**src/rtl/gpu_tile_pkg.sv**
```systemverilog
// Shared types and constants for the 8x8 tile pipeline.
package gpu_tile_pkg;

    localparam int TILE_DIM    = 8;
    localparam int TILE_ADDR_W = 6;
    localparam int PIX_W       = 24;
    localparam int TCOL_W      = 7;
    localparam int TROW_W      = 6;
    localparam int SX_W        = TCOL_W + 3;
    localparam int SY_W        = TROW_W + 3;

    typedef enum logic [1:0] {
        IDLE  = 2'd0,
        RUN   = 2'd1,
        DRAIN = 2'd2
    } scan_state_e;

    // One pixel travelling from the tile read port to the output.
    typedef struct packed {
        logic [PIX_W-1:0] data;
        logic [SX_W-1:0]  x;
        logic [SY_W-1:0]  y;
        logic             last;
    } px_beat_t;

endpackage

```
**src/rtl/tile_skid_fifo.sv**
```systemverilog
// Two-entry FIFO of pixel beats; absorbs downstream backpressure behind
// the one-cycle tile read latency.
module tile_skid_fifo
    import gpu_tile_pkg::*;
(
    input  logic       clk,
    input  logic       rst,
    input  logic       i_push,
    input  logic       i_pop,
    input  px_beat_t   i_din,
    output logic [1:0] o_cnt,
    output px_beat_t   o_head
);

    px_beat_t   r_mem [2];
    logic       r_wr_ptr;
    logic       r_rd_ptr;
    logic [1:0] r_cnt;

    // Storage, pointers and occupancy; push and pop in one cycle keep the count.
    always_ff @(posedge clk) begin
        if (rst) begin
            r_mem[0] <= '0;
            r_mem[1] <= '0;
            r_wr_ptr <= 1'b0;
            r_rd_ptr <= 1'b0;
            r_cnt    <= '0;
        end else begin
            if (i_push) begin
                r_mem[r_wr_ptr] <= i_din;
                r_wr_ptr        <= ~r_wr_ptr;
            end
            if (i_pop) begin
                r_rd_ptr <= ~r_rd_ptr;
            end
            unique case ({i_push, i_pop})
                2'b10:   r_cnt <= r_cnt + 2'd1;
                2'b01:   r_cnt <= r_cnt - 2'd1;
                default: r_cnt <= r_cnt;
            endcase
        end
    end

    assign o_cnt  = r_cnt;
    assign o_head = r_mem[r_rd_ptr];

    // The issue rule upstream must keep these from ever firing.
    a_no_overflow : assert property (@(posedge clk) disable iff (rst)
        !(i_push && !i_pop && r_cnt == 2'd2));
    a_no_underflow : assert property (@(posedge clk) disable iff (rst)
        !(i_pop && r_cnt == 2'd0));

endmodule

```
**src/rtl/tile_scanout.sv**
```systemverilog
// Drains an 8x8 tile buffer in raster order and streams the pixels out on
// a valid/ready handshake with absolute screen coordinates attached.
module tile_scanout #(
    parameter int PIX_W  = gpu_tile_pkg::PIX_W,
    parameter int TCOL_W = gpu_tile_pkg::TCOL_W,
    parameter int TROW_W = gpu_tile_pkg::TROW_W
) (
    input  logic              clk,
    input  logic              rst,
    input  logic              start,
    input  logic [TCOL_W-1:0] tile_col,
    input  logic [TROW_W-1:0] tile_row,
    output logic              busy,
    output logic              done,
    output logic [2:0]        rd_y,
    output logic [2:0]        rd_x,
    output logic              rd_en,
    output logic              rd_active,
    input  logic [PIX_W-1:0]  rd_data,
    output logic              px_valid,
    input  logic              px_ready,
    output logic [PIX_W-1:0]  px_data,
    output logic [TCOL_W+2:0] px_x,
    output logic [TROW_W+2:0] px_y,
    output logic              px_last
);

    import gpu_tile_pkg::*;

    scan_state_e            r_state;
    logic [TILE_ADDR_W-1:0] r_addr;
    logic                   r_inflight;
    logic [TCOL_W-1:0]      r_tcol;
    logic [TROW_W-1:0]      r_trow;
    logic [TCOL_W+2:0]      r_pend_x;
    logic [TROW_W+2:0]      r_pend_y;
    logic                   r_pend_last;

    logic [1:0]             w_fifo_cnt;
    px_beat_t               w_head;
    px_beat_t               w_push_beat;
    logic                   w_pop;
    logic                   w_rd_issue;
    logic                   w_done;
    logic [2:0]             w_occ;

    // Read issue: occupancy after this cycle (queued + in flight - leaving) stays <= 2.
    always_comb begin
        w_pop      = (w_fifo_cnt != 2'd0) && px_ready;
        w_occ      = {1'b0, w_fifo_cnt} + {2'b00, r_inflight} - {2'b00, w_pop};
        w_rd_issue = (r_state == RUN) && (w_occ < 3'd2);
        w_done     = (r_state == DRAIN) && (w_fifo_cnt == 2'd0) && !r_inflight;
    end

    // Beat pushed when last cycle's read returns; coords ride alongside the read.
    always_comb begin
        w_push_beat      = '0;
        w_push_beat.data = rd_data;
        w_push_beat.x    = r_pend_x;
        w_push_beat.y    = r_pend_y;
        w_push_beat.last = r_pend_last;
    end

    // Scan FSM, address counter and in-flight read tracking.
    always_ff @(posedge clk) begin
        if (rst) begin
            r_state     <= IDLE;
            r_addr      <= '0;
            r_inflight  <= 1'b0;
            r_tcol      <= '0;
            r_trow      <= '0;
            r_pend_x    <= '0;
            r_pend_y    <= '0;
            r_pend_last <= 1'b0;
        end else begin
            r_inflight <= w_rd_issue;
            if (w_rd_issue) begin
                r_pend_x    <= {r_tcol, r_addr[2:0]};
                r_pend_y    <= {r_trow, r_addr[5:3]};
                r_pend_last <= (r_addr == '1);
            end
            unique case (r_state)
                IDLE: begin
                    if (start) begin
                        r_state <= RUN;
                        r_tcol  <= tile_col;
                        r_trow  <= tile_row;
                        r_addr  <= '0;
                    end
                end
                RUN: begin
                    if (w_rd_issue) begin
                        r_addr <= r_addr + TILE_ADDR_W'(1);
                        if (r_addr == '1) begin
                            r_state <= DRAIN;
                        end
                    end
                end
                DRAIN: begin
                    // The done cycle also accepts a new start.
                    if (w_done) begin
                        if (start) begin
                            r_state <= RUN;
                            r_tcol  <= tile_col;
                            r_trow  <= tile_row;
                            r_addr  <= '0;
                        end else begin
                            r_state <= IDLE;
                        end
                    end
                end
                default: r_state <= IDLE;
            endcase
        end
    end

    tile_skid_fifo u_fifo (
        .clk    (clk),
        .rst    (rst),
        .i_push (r_inflight),
        .i_pop  (w_pop),
        .i_din  (w_push_beat),
        .o_cnt  (w_fifo_cnt),
        .o_head (w_head)
    );

    assign busy      = (r_state != IDLE);
    assign rd_active = busy;
    assign done      = w_done;
    assign rd_en     = w_rd_issue;
    assign rd_y      = r_addr[5:3];
    assign rd_x      = r_addr[2:0];
    assign px_valid  = (w_fifo_cnt != 2'd0);
    assign px_data   = w_head.data;
    assign px_x      = w_head.x;
    assign px_y      = w_head.y;
    assign px_last   = w_head.last;

endmodule
```
**config.mk**
```make
export PLATFORM = asap7
export DESIGN_NAME = tile_scanout
export DESIGN_NICKNAME = d
export VERILOG_FILES = /design/src/rtl/gpu_tile_pkg.sv /design/src/rtl/tile_skid_fifo.sv /design/src/rtl/tile_scanout.sv
export SDC_FILE = /design/constraint.sdc
export NUM_CORES = 1
export LEC_CHECK = 0
export BUFFER_PORTS_ARGS = -buffer_cell BUFx2_ASAP7_75t_R
export CAP_MARGIN = 20
export CORE_ASPECT_RATIO = 1.75
export CORE_MARGIN = 1
export CORE_UTILIZATION = 50
export CORNER = BC
export CTS_CLUSTER_SIZE = 10
export DETAILED_ROUTE_END_ITERATION = 12
export PLACE_DENSITY = 0.73
export REMOVE_ABC_BUFFERS = 1
export SYNTH_ARGS = -nofsm -noshare
export SYNTH_HDL_FRONTEND = slang
export SYNTH_SLANG_ARGS = --single-unit
```
**constraint.sdc**
```tcl
# times in ps, capacitances in fF
create_clock -name clk -period 380 [get_ports clk]
set_clock_uncertainty 10 [all_clocks]
set_input_delay 76 -clock clk [delete_from_list [all_inputs] [get_ports clk]]
set_output_delay 76 -clock clk [all_outputs]
set_load 3 [all_outputs]
```
==> metrics.log, run 1 <==
INFO  metric ctsLongestPathBuffers = 2
INFO  metric hold_class = input pin to flip-flop
INFO  metric ant_nets = 0
INFO  metric place.port_buffers = 95
INFO  metric max-vdd-ir-drop = around 6.2 mV
INFO  metric grt_pass1_wl = 2460 um
INFO  metric finalMaxSlewViolations = 0
INFO  metric fraction_of_the_cycle_the_final_worst_path_needs = 87.2%
INFO  metric register_area = between 30 and 40 um2
INFO  metric cts-htree-levels = 4
INFO  metric yosysUniqueCellTypes = 35
INFO  metric post-layout-total-power = 1440 uW
INFO  metric path_clk_slew = around 13 ps
INFO  metric timing.rr.end = u_fifo.r_mem[1][37]
INFO  metric drt_first_iter_violations = 114
INFO  metric seq_power_share = between 40 and 50%
INFO  metric global_route_overflow = 0
INFO  metric power.net_switching = 340 uW
INFO  metric rows = 63
INFO  metric worst_slew_margin_rel = about half
INFO  metric worst_slew_pin_slew = about 160 ps
INFO  metric power.leakage = around 0.064 uW
INFO  metric timing.hold.worst.start = rd_data[23]
INFO  metric stdcell_count = 847
INFO  metric intPower = roughly 1100 uW
INFO  metric num_vias = approximately 5600
INFO  metric total_negative_setup_slack = 0 ps
INFO  metric nNetsFinal = approximately 750
INFO  metric die_w = 11.9 um
INFO  metric router_iterations_before_antenna_repair = 4
INFO  metric root_buffer = BUFx4_ASAP7_75t_R
INFO  metric maxCapViolCount = 0
INFO  metric finalInstanceArea = between 90 and 100 um2
INFO  metric yosysSeqAreaShare = around 46%
INFO  metric cp.arrival = 245 ps
INFO  metric synth-warning-count = 1
INFO  metric via_count_of_the_first_global_routing_pass = 5440
INFO  metric yosys_most_used_dff = DFFHQNx1_ASAP7_75t_R
INFO  metric syn-mean-instance-area = about 0.13 um2
INFO  metric cell_by_cell_listing_of_the_critical_path = BUFx6f -> NAND2x1 -> OA21x2 -> BUFx2
INFO  metric postCtsHoldBufs = 0
INFO  metric core-area = between 150 and 200 um2
INFO  metric ys_async_sr_fraction = 0%
INFO  metric diodes_inserted = 0
INFO  metric design.portCount = 96
INFO  metric clock-sinks = around 140
INFO  metric timing.critical_path.required = around 300 ps
INFO  metric min_to = u_fifo.r_mem[0][43]
INFO  metric reg2reg_depth = 5
INFO  metric rsz0062_at_grt = false
INFO  metric clock_latency_reported_for_the_late_side_of_the_worst_skew_pair = 62 ps
INFO  metric result_of_the_run = finished, final reports clean
INFO  metric share_clk_of_total_power = slightly below 50%
INFO  metric rrSetupSlack = 138 ps
INFO  metric die_y = just under 20 um
INFO  metric drcViolationCount = 0
INFO  metric critical_path.slowest_cell = DFFHQNx2_ASAP7_75t_R
INFO  metric place_hpwl = about 1100 um
INFO  metric drt-vias-per-instance = around 6.6
INFO  metric cp_max_stage_delay = approximately 82 ps
INFO  metric post_synth_inst_count = around 640
INFO  metric hold_viol_final = 0
INFO  metric layout-area-overhead-vs-synth = 16.5%
INFO  metric clock_tree_from_tritoncts = done
INFO  metric worst_setup_path_start_kind = flip-flop
INFO  metric syn_area = 85.4 um2
INFO  metric grt_usage = about 8.3%
INFO  metric worstPathMaxFanout = 34
INFO  metric setup_viol = 0
INFO  metric min_period = 331 ps
INFO  metric detailed_place.area = 92.5 um2
INFO  metric post_route_cells_drive_above_1_share = 36.8%
INFO  metric nFillCells = about 870
INFO  metric wl_per_cell = roughly 1.8 um
INFO  metric ys_seq_elements = between 100 and 150
INFO  metric power_density = ~15000 mW/mm2
INFO  metric postCtsSetupBuffers = 0
INFO  metric multi_input_area = around 37 um2
INFO  metric die-area = ~230 um2
INFO  metric min_delay_path_depth = 2
INFO  metric effective_utilization_at_floorplan = 51.1%
INFO  metric place.detailed.instances = 815
INFO  metric combPwrFrac = 10.2%
INFO  metric net_switching_share_of_the_total_power = about a quarter
INFO  metric finalWirelength = approximately 1500 um
INFO  metric cts_resized = 0
INFO  metric critical_path_class = flip-flop to output port
INFO  metric gp_congestion = slightly above 0.5
INFO  metric achievable-frequency = ~3.0 GHz
INFO  metric setup.worst_path.end_class = output port
INFO  metric cts_buffers = 17
INFO  metric grt_start_max_net_pins = 70
INFO  metric worstReg2RegStart = r_inflight
[power groups by stage]
stage	registers, uW	logic [uW]	clock network, uW
floorplan	610	111	0
global placement	610	147	0
detailed placement	610	148	0
CTS	594	149	710
global route	594	155	727
finish	593	147	704
[cells in the mapped netlist (5+ instances only)]
library cell / instances / share of area (%)
OA211x2_ASAP7_75t_R: 32 / 4.4
AND3x1_ASAP7_75t_R: 14 / 1.4
INVx1_ASAP7_75t_R: 97 / 5.0
NAND2x1_ASAP7_75t_R: 73 / 7.5
OAI21x1_ASAP7_75t_R: 21 / 2.9
NOR2x1_ASAP7_75t_R: 7 / 0.72
BUFx2_ASAP7_75t_R: 40 / 3.4
OA31x2_ASAP7_75t_R: 5 / 1.3
OAI22x1_ASAP7_75t_R: 20 / 3.4
AO21x1_ASAP7_75t_R: 29 / 3.0
OR3x1_ASAP7_75t_R: 24 / 2.5
OA21x2_ASAP7_75t_R: 74 / 8.8
DFFHQNx1_ASAP7_75t_R: 135 / 46
AO22x1_ASAP7_75t_R: 24 / 3.7
[flip-flops by register name (all words and copies together) (netlist names), named ones only]
signal / cells
u_fifo.r_mem: 88
r_pend_x: 10
r_pend_y: 9
r_tcol: 7
r_addr: 6
r_trow: 6
r_state: 2
u_fifo.o_cnt: 2
r_inflight: 1
r_pend_last: 1
u_fifo.r_rd_ptr: 1
u_fifo.r_wr_ptr: 1
[through the flow]
| step | setup WS (ps) | util [%] | hold slack [ps] |
|---|---|---|---|
| finish | 48.8 | 59.5 | 17.5 |
| floorplan | 7.77 | - | 26.0 |
| global placement | 96.3 | 55.3 | 26.8 |
| CTS | 51.8 | 59.5 | 14.9 |
| global route | 39.6 | 59.5 | 14.3 |
| detailed placement | 95.0 | 55.3 | 26.9 |
[worst max-delay path: cells and delay by family (launching register included)]
family / cells / cell delay (ps)
compound gates: 1 / 17
flops: 1 / 82
simple gates: 1 / 14
buf+inv: 2 / 55
[cell families (layout without fill, tap and decap cells)]
kind of cell    count (synthesis)  after routing  share of synthesized area (%)
simple gates                  137            137                           14.5
buf+inv                       147            233                           10.1
compound gates                214            214                           29.0
flops                         135            135                           46.1
xor+xnor                        2              2                          0.376
[how the worst max path moves through the flow]
stage | startpoint | endpoint | slack, ps
after floorplan | flip-flop | px_data[0] | 8
after global placement | px_ready | rd_en | 96
after detailed placement | px_ready | rd_en | 95
after CTS | flip-flop | px_y[1] | 52
after global routing | flip-flop | px_data[1] | 40
final | flip-flop | px_data[9] | 49
[layer usage]
metal	track usage, %	wire (um)	share of wire [%]
M2	16.4	536	35
M3	18.3	822	53
M4	2.50	110	7.2
M5	3.28	64	4.2
M6	0	3	0.20
M7	0	0	0
[layout by cell type, fill, tap and decap left out, types with 7 or more instances in the layout]
cell	count
DFFHQNx1_ASAP7_75t_R	134
BUFx2_ASAP7_75t_R	96
AO22x1_ASAP7_75t_R	24
BUFx10_ASAP7_75t_R	16
OAI22x1_ASAP7_75t_R	20
OA21x2_ASAP7_75t_R	74
AO21x1_ASAP7_75t_R	29
NOR2x1_ASAP7_75t_R	7
INVx1_ASAP7_75t_R	97
OR3x1_ASAP7_75t_R	24
NAND2x1_ASAP7_75t_R	73
AND3x1_ASAP7_75t_R	14
OA211x2_ASAP7_75t_R	32
OAI21x1_ASAP7_75t_R	21
[area by class of cell]
type	count	share of cell area (%)
clock buffers	25	6.01
clock inverters	7	0.909
inverters	99	4.41
multi-input cells	353	37.6
flip-flops and latches	135	39.6
well taps	126	3.70
repair buffers	102	7.76
Note: power is estimated with default switching activity, not from simulation.
==> run 2, diff against run 1 <==
- REMOVE_ABC_BUFFERS: 1 -> unset
==> metrics.log, run 2 (synthesized netlist as in run 1, its figures left out) <==
INFO  metric result_of_the_run = finished, final reports clean
INFO  metric postCtsSetupBuffers = 0
INFO  metric grt_pass1_wl = between 2000 and 3000 um
INFO  metric rrSetupSlack = about 150 ps
INFO  metric net_switching_share_of_the_total_power = between 20% and 30%
INFO  metric postCtsHoldBufs = 0
INFO  metric cp.arrival = 247 ps
INFO  metric layout-area-overhead-vs-synth = 15.1%
INFO  metric power.leakage = about 0.062 uW
INFO  metric total_negative_setup_slack = 0 ps
INFO  metric drt-vias-per-instance = 6.60
INFO  metric hold_slack = about 16 ps
INFO  metric grt_usage = under 10%
INFO  metric power.net_switching = 324 uW
INFO  metric reg_with_most_ffs = u_fifo.r_mem
INFO  metric max-vdd-ir-drop = 4.66 mV
INFO  metric drt_first_iter_violations = around 130
INFO  metric worst_setup_path_start_kind = flip-flop
INFO  metric hold_viol_final = 0
INFO  metric critical_path_class = flip-flop to output port
INFO  metric timing.critical_path.required = between 200 and 300 ps
INFO  metric achievable-frequency = 3.00 GHz
INFO  metric ctsLongestPathBuffers = 2
INFO  metric die_y = approximately 19 um
INFO  metric diodes_inserted = 0
INFO  metric largest_register_ff_count = 88
INFO  metric seq_power_share = a little over two fifths
INFO  metric finalMaxSlewViolations = 0
INFO  metric hold_class = input pin to flip-flop
INFO  metric grt_start_max_net_pins = 45
INFO  metric router_iterations_before_antenna_repair = 4
INFO  metric root_buffer = BUFx4_ASAP7_75t_R
INFO  metric cts-htree-levels = 4
INFO  metric finalWirelength = about 1500 um
INFO  metric setup.worst_path.end_class = output port
INFO  metric cp_num_cells = 4
INFO  metric combPwrFrac = a little over a tenth
INFO  metric core-area = between 150 and 200 um2
INFO  metric worst_slew_margin_rel = between 50 and 60%
INFO  metric intPower = a little over 1000 uW
INFO  metric share_clk_of_total_power = 45.2%
INFO  metric worst_slew_pin_slew = between 150 and 200 ps
INFO  metric fraction_of_the_cycle_the_final_worst_path_needs = 87.7%
INFO  metric clock_latency_reported_for_the_late_side_of_the_worst_skew_pair = between 60 and 70 ps
INFO  metric effective_utilization_at_floorplan = 51.1%
INFO  metric setup_viol = 0
INFO  metric design.portCount = 96
INFO  metric min_period = roughly 330 ps
INFO  metric cts_resized = 0
INFO  metric min_to = u_fifo.r_mem[0][27]
INFO  metric num_vias = around 5600
INFO  metric cell_by_cell_listing_of_the_critical_path = BUFx3 -> NAND2x1 -> OA21x2 -> BUFx2
INFO  metric worstPathMaxFanout = 29
INFO  metric nNetsFinal = 750
INFO  metric clock-sinks = around 140
INFO  metric die_w = 11.9 um
INFO  metric power_density = 13800 mW/mm2
INFO  metric reg2reg_depth = 5
INFO  metric wl_per_cell = roughly 1.8 um
INFO  metric min_delay_path_depth = 2
INFO  metric most-common-layout-cells = 134 x DFFHQNx1_ASAP7_75t_R, 97 x INVx1_ASAP7_75t_R, 96 x BUFx2_ASAP7_75t_R
INFO  metric layout_commonest_cell = DFFHQNx1_ASAP7_75t_R
INFO  metric via_count_of_the_first_global_routing_pass = roughly 5500
INFO  metric path_clk_slew = 12 ps
INFO  metric nFillCells = around 900
INFO  metric global_route_overflow = 0
INFO  metric post_route_cells_drive_above_1_share = between 30% and 40%
INFO  metric place.port_buffers = 95
INFO  metric mappedNetlistNets = roughly 680
INFO  metric critPathBufInv = 2
INFO  metric rows = 63
INFO  metric maxCapViolCount = 0
INFO  metric die-area = around 230 um2
INFO  metric ant_nets = 0
INFO  metric timing.rr.end = r_trow[5]
INFO  metric biggestRegsByFlops = u_fifo.r_mem x88, r_pend_x x10, r_pend_y x9
INFO  metric worstReg2RegStart = r_inflight
INFO  metric cp_max_stage_delay = 80 ps
INFO  metric drcViolationCount = 0
INFO  metric cts_buffers = 17
INFO  metric critical_path.top_delay_family = flip-flops
INFO  metric place_hpwl = roughly 1100 um
INFO  metric rsz0062_at_grt = false
INFO  metric gp_congestion = ~0.51
INFO  metric clock_tree_from_tritoncts = done
INFO  metric critical_path.slowest_cell = DFFHQNx2_ASAP7_75t_R
INFO  metric timing.hold.worst.start = rd_data[7]
-- run 2: worst max path at each step --
| stage | from | to |
|---|---|---|
| 2_1_floorplan | px_ready | rd_en |
| 3_3_place_gp | px_ready | rd_en |
| 3_5_place_dp | px_ready | rd_en |
| 4_1_cts | flip-flop | px_data[11] |
| 5_1_grt | flip-flop | px_data[11] |
| 6_report | flip-flop | px_data[20] |
-- run 2: power by group through the flow --
stage	Combinational, uW	Sequential (uW)	Clock (uW)
floorplan	125	605	0
global placement	147	610	0
detailed placement	148	610	0
CTS	148	594	615
global route	155	595	632
finish	148	594	610
-- run 2: metrics by stage --
step                      setup slack (ps)  total power (uW)  cell area, um2  cells  util, %
after global routing                  38.9              1380            98.2    848     58.8
final                                 46.7              1350            98.2    848     58.8
after detailed placement              93.4               758            92.5    816     55.3
after global placement                94.8               756            92.5    816     55.3
after CTS                             49.5              1360            98.2    848     58.8
after floorplan                        130               730            85.4    635        -
-- run 2: final cells by class --
cell class	instances	area [um2]	share of cell area (%)
Sequential cell	135	39.4	40.1
Multi-Input combinational cell	353	37.4	38.0
Timing Repair Buffer	103	7.68	7.82
Clock buffer	25	5.13	5.22
Inverter	99	4.39	4.47
Tap cell	126	3.67	3.74
Clock inverter	7	0.598	0.609
-- run 2: routing by layer --
layer | vias to the layer above | global-route usage [%] | routed length [um]
M3 | 258 | 18.3 | 805
M5 | 0 | 3.10 | 56
M7 | - | 0 | 0
M2 | 3006 | 17.2 | 558
M6 | 0 | 0 | 0
M1 | 2274 | - | -
M4 | 58 | 2.87 | 123
==> run 3, diff against run 2 <==
- PLACE_DENSITY: 0.73 -> 0.78
==> metrics.log, run 3 (synthesized netlist as in run 1, its figures left out) <==
INFO  metric mappedNetlistNets = between 600 and 700
INFO  metric via_count_of_the_first_global_routing_pass = around 5400
INFO  metric result_of_the_run = finished, final reports clean
INFO  metric worstPathMaxFanout = 28
INFO  metric die_w = 11.9 um
INFO  metric biggestRegsByFlops = u_fifo.r_mem x88, r_pend_x x10, r_pend_y x9
INFO  metric core-area = about 170 um2
INFO  metric nNetsFinal = between 700 and 800
INFO  metric wl_per_cell = approximately 1.8 um
INFO  metric power_density = ~14000 mW/mm2
INFO  metric hold_viol_final = 0
INFO  metric router_iterations_before_antenna_repair = 4
INFO  metric rows = 63
INFO  metric fraction_of_the_cycle_the_final_worst_path_needs = a little under nine tenths
INFO  metric finalMaxSlewViolations = 0
INFO  metric root_buffer = BUFx4_ASAP7_75t_R
INFO  metric die-area = 229 um2
INFO  metric cts_resized = 0
INFO  metric drt-vias-per-instance = 6.52
INFO  metric largest_register_ff_count = 88
INFO  metric worst_slew_margin_rel = about 53%
INFO  metric layout_commonest_cell = DFFHQNx1_ASAP7_75t_R
INFO  metric power.leakage = between 0.06 and 0.07 uW
INFO  metric critical_path_class = flip-flop to output port
INFO  metric clock_tree_from_tritoncts = done
INFO  metric gp_congestion = 0.508
INFO  metric num_vias = about 5500
INFO  metric global_route_overflow = 0
INFO  metric design.portCount = 96
INFO  metric diodes_inserted = 0
INFO  metric timing.critical_path.required = between 200 and 300 ps
INFO  metric drcViolationCount = 0
INFO  metric total_negative_setup_slack = 0 ps
INFO  metric grt_usage = around 8.3%
INFO  metric worst_setup_path_start_kind = flip-flop
INFO  metric finalWirelength = roughly 1500 um
INFO  metric drt_first_iter_violations = 135
INFO  metric setup.worst_path.end_class = output port
INFO  metric clock_latency_reported_for_the_late_side_of_the_worst_skew_pair = between 60 and 70 ps
INFO  metric postCtsSetupBuffers = 0
INFO  metric grt_start_max_net_pins = 70
INFO  metric cts_buffers = 17
INFO  metric grt_pass1_wl = about 2500 um
INFO  metric ctsLongestPathBuffers = 2
INFO  metric nFillCells = approximately 840
INFO  metric most-common-layout-cells = 134 x DFFHQNx1_ASAP7_75t_R, 97 x INVx1_ASAP7_75t_R, 95 x BUFx2_ASAP7_75t_R
INFO  metric achievable-frequency = around 3.1 GHz
INFO  metric layout.core_utilization = around three fifths
INFO  metric place_hpwl = roughly 1100 um
INFO  metric post_route_cells_drive_above_1_share = between 30% and 40%
INFO  metric reg_with_most_ffs = u_fifo.r_mem
INFO  metric effective_utilization_at_floorplan = between 50% and 60%
INFO  metric max-vdd-ir-drop = around 5.8 mV
INFO  metric path_clk_slew = 13 ps
INFO  metric place.port_buffers = 95
INFO  metric ant_nets = 0
INFO  metric min_period = about 330 ps
INFO  metric die_y = around 19 um
INFO  metric layout-area-overhead-vs-synth = 15.3%
INFO  metric setup_viol = 0
INFO  metric worst_slew_pin_slew = 152 ps
INFO  metric hold_slack = about 17 ps
INFO  metric rsz0062_at_grt = false
INFO  metric cp.arrival = between 200 and 250 ps
INFO  metric clock-sinks = roughly 140
INFO  metric hold_class = input pin to flip-flop
INFO  metric maxCapViolCount = 0
INFO  metric postCtsHoldBufs = 0
INFO  metric cts-htree-levels = 4
[run 3: routing by layer]
layer	routed length, um	global-route usage, %	vias up
M2	520	15.7	2919
M4	121	3.18	64
M7	0	0	-
M6	0	0	0
M3	822	18.5	263
M1	-	-	2271
M5	60	2.96	0
[run 3: power by group]
| group | leakage (uW) | switching [uW] | total (uW) | internal, uW |
|---|---|---|---|---|
| sequential | 0.0222 | 23.9 | 594 | 570 |
| clock | 0.00549 | 225 | 625 | 400 |
| combinational | 0.0351 | 76.2 | 147 | 71.0 |
[run 3: layout make-up]
class / count / area, um2 / share of cell area [%]
multi-input combinational: 353 / 37.4 / 38.0
timing repair buffer: 102 / 7.77 / 7.90
tap: 126 / 3.67 / 3.73
clock buffer: 25 / 5.29 / 5.38
sequential: 135 / 39.4 / 40.0
inverter: 99 / 4.39 / 4.46
clock inverter: 6 / 0.554 / 0.563
[run 3: stage by stage]
stage | std cells | instance area [um2] | setup slack (ps) | total power (uW)
final | 846 | 98.4 | 54.8 | 1370
after global routing | 846 | 98.4 | 45.7 | 1390
after CTS | 846 | 98.4 | 56.5 | 1370
after detailed placement | 815 | 92.6 | 88.7 | 758
after global placement | 815 | 92.6 | 91.2 | 757
after floorplan | 635 | 85.4 | 130 | 730
[run 3: worst paths after layout]
| path | startpoint | endpoint | slack (ps) | depth (start not counted) |
|---|---|---|---|---|
| hold / removal | rd_data[4] | u_fifo.r_mem[0][24] | 17 | 2 |
| hold reg to reg | u_fifo.r_mem[0][11] | u_fifo.r_mem[0][11] | 27 | 1 |
| setup reg to reg | r_inflight | u_fifo.r_mem[1][37] | 144 | 5 |
| setup / recovery | flip-flop | px_x[3] | 55 | 4 |
[run 3: critical path: stages, from the launching register on]
cell and delay, ps:
DFFHQNx2_ASAP7_75t_R 82, BUFx6f_ASAP7_75t_R 37, NAND2x1_ASAP7_75t_R 12, OA21x2_ASAP7_75t_R 17
BUFx2_ASAP7_75t_R 16
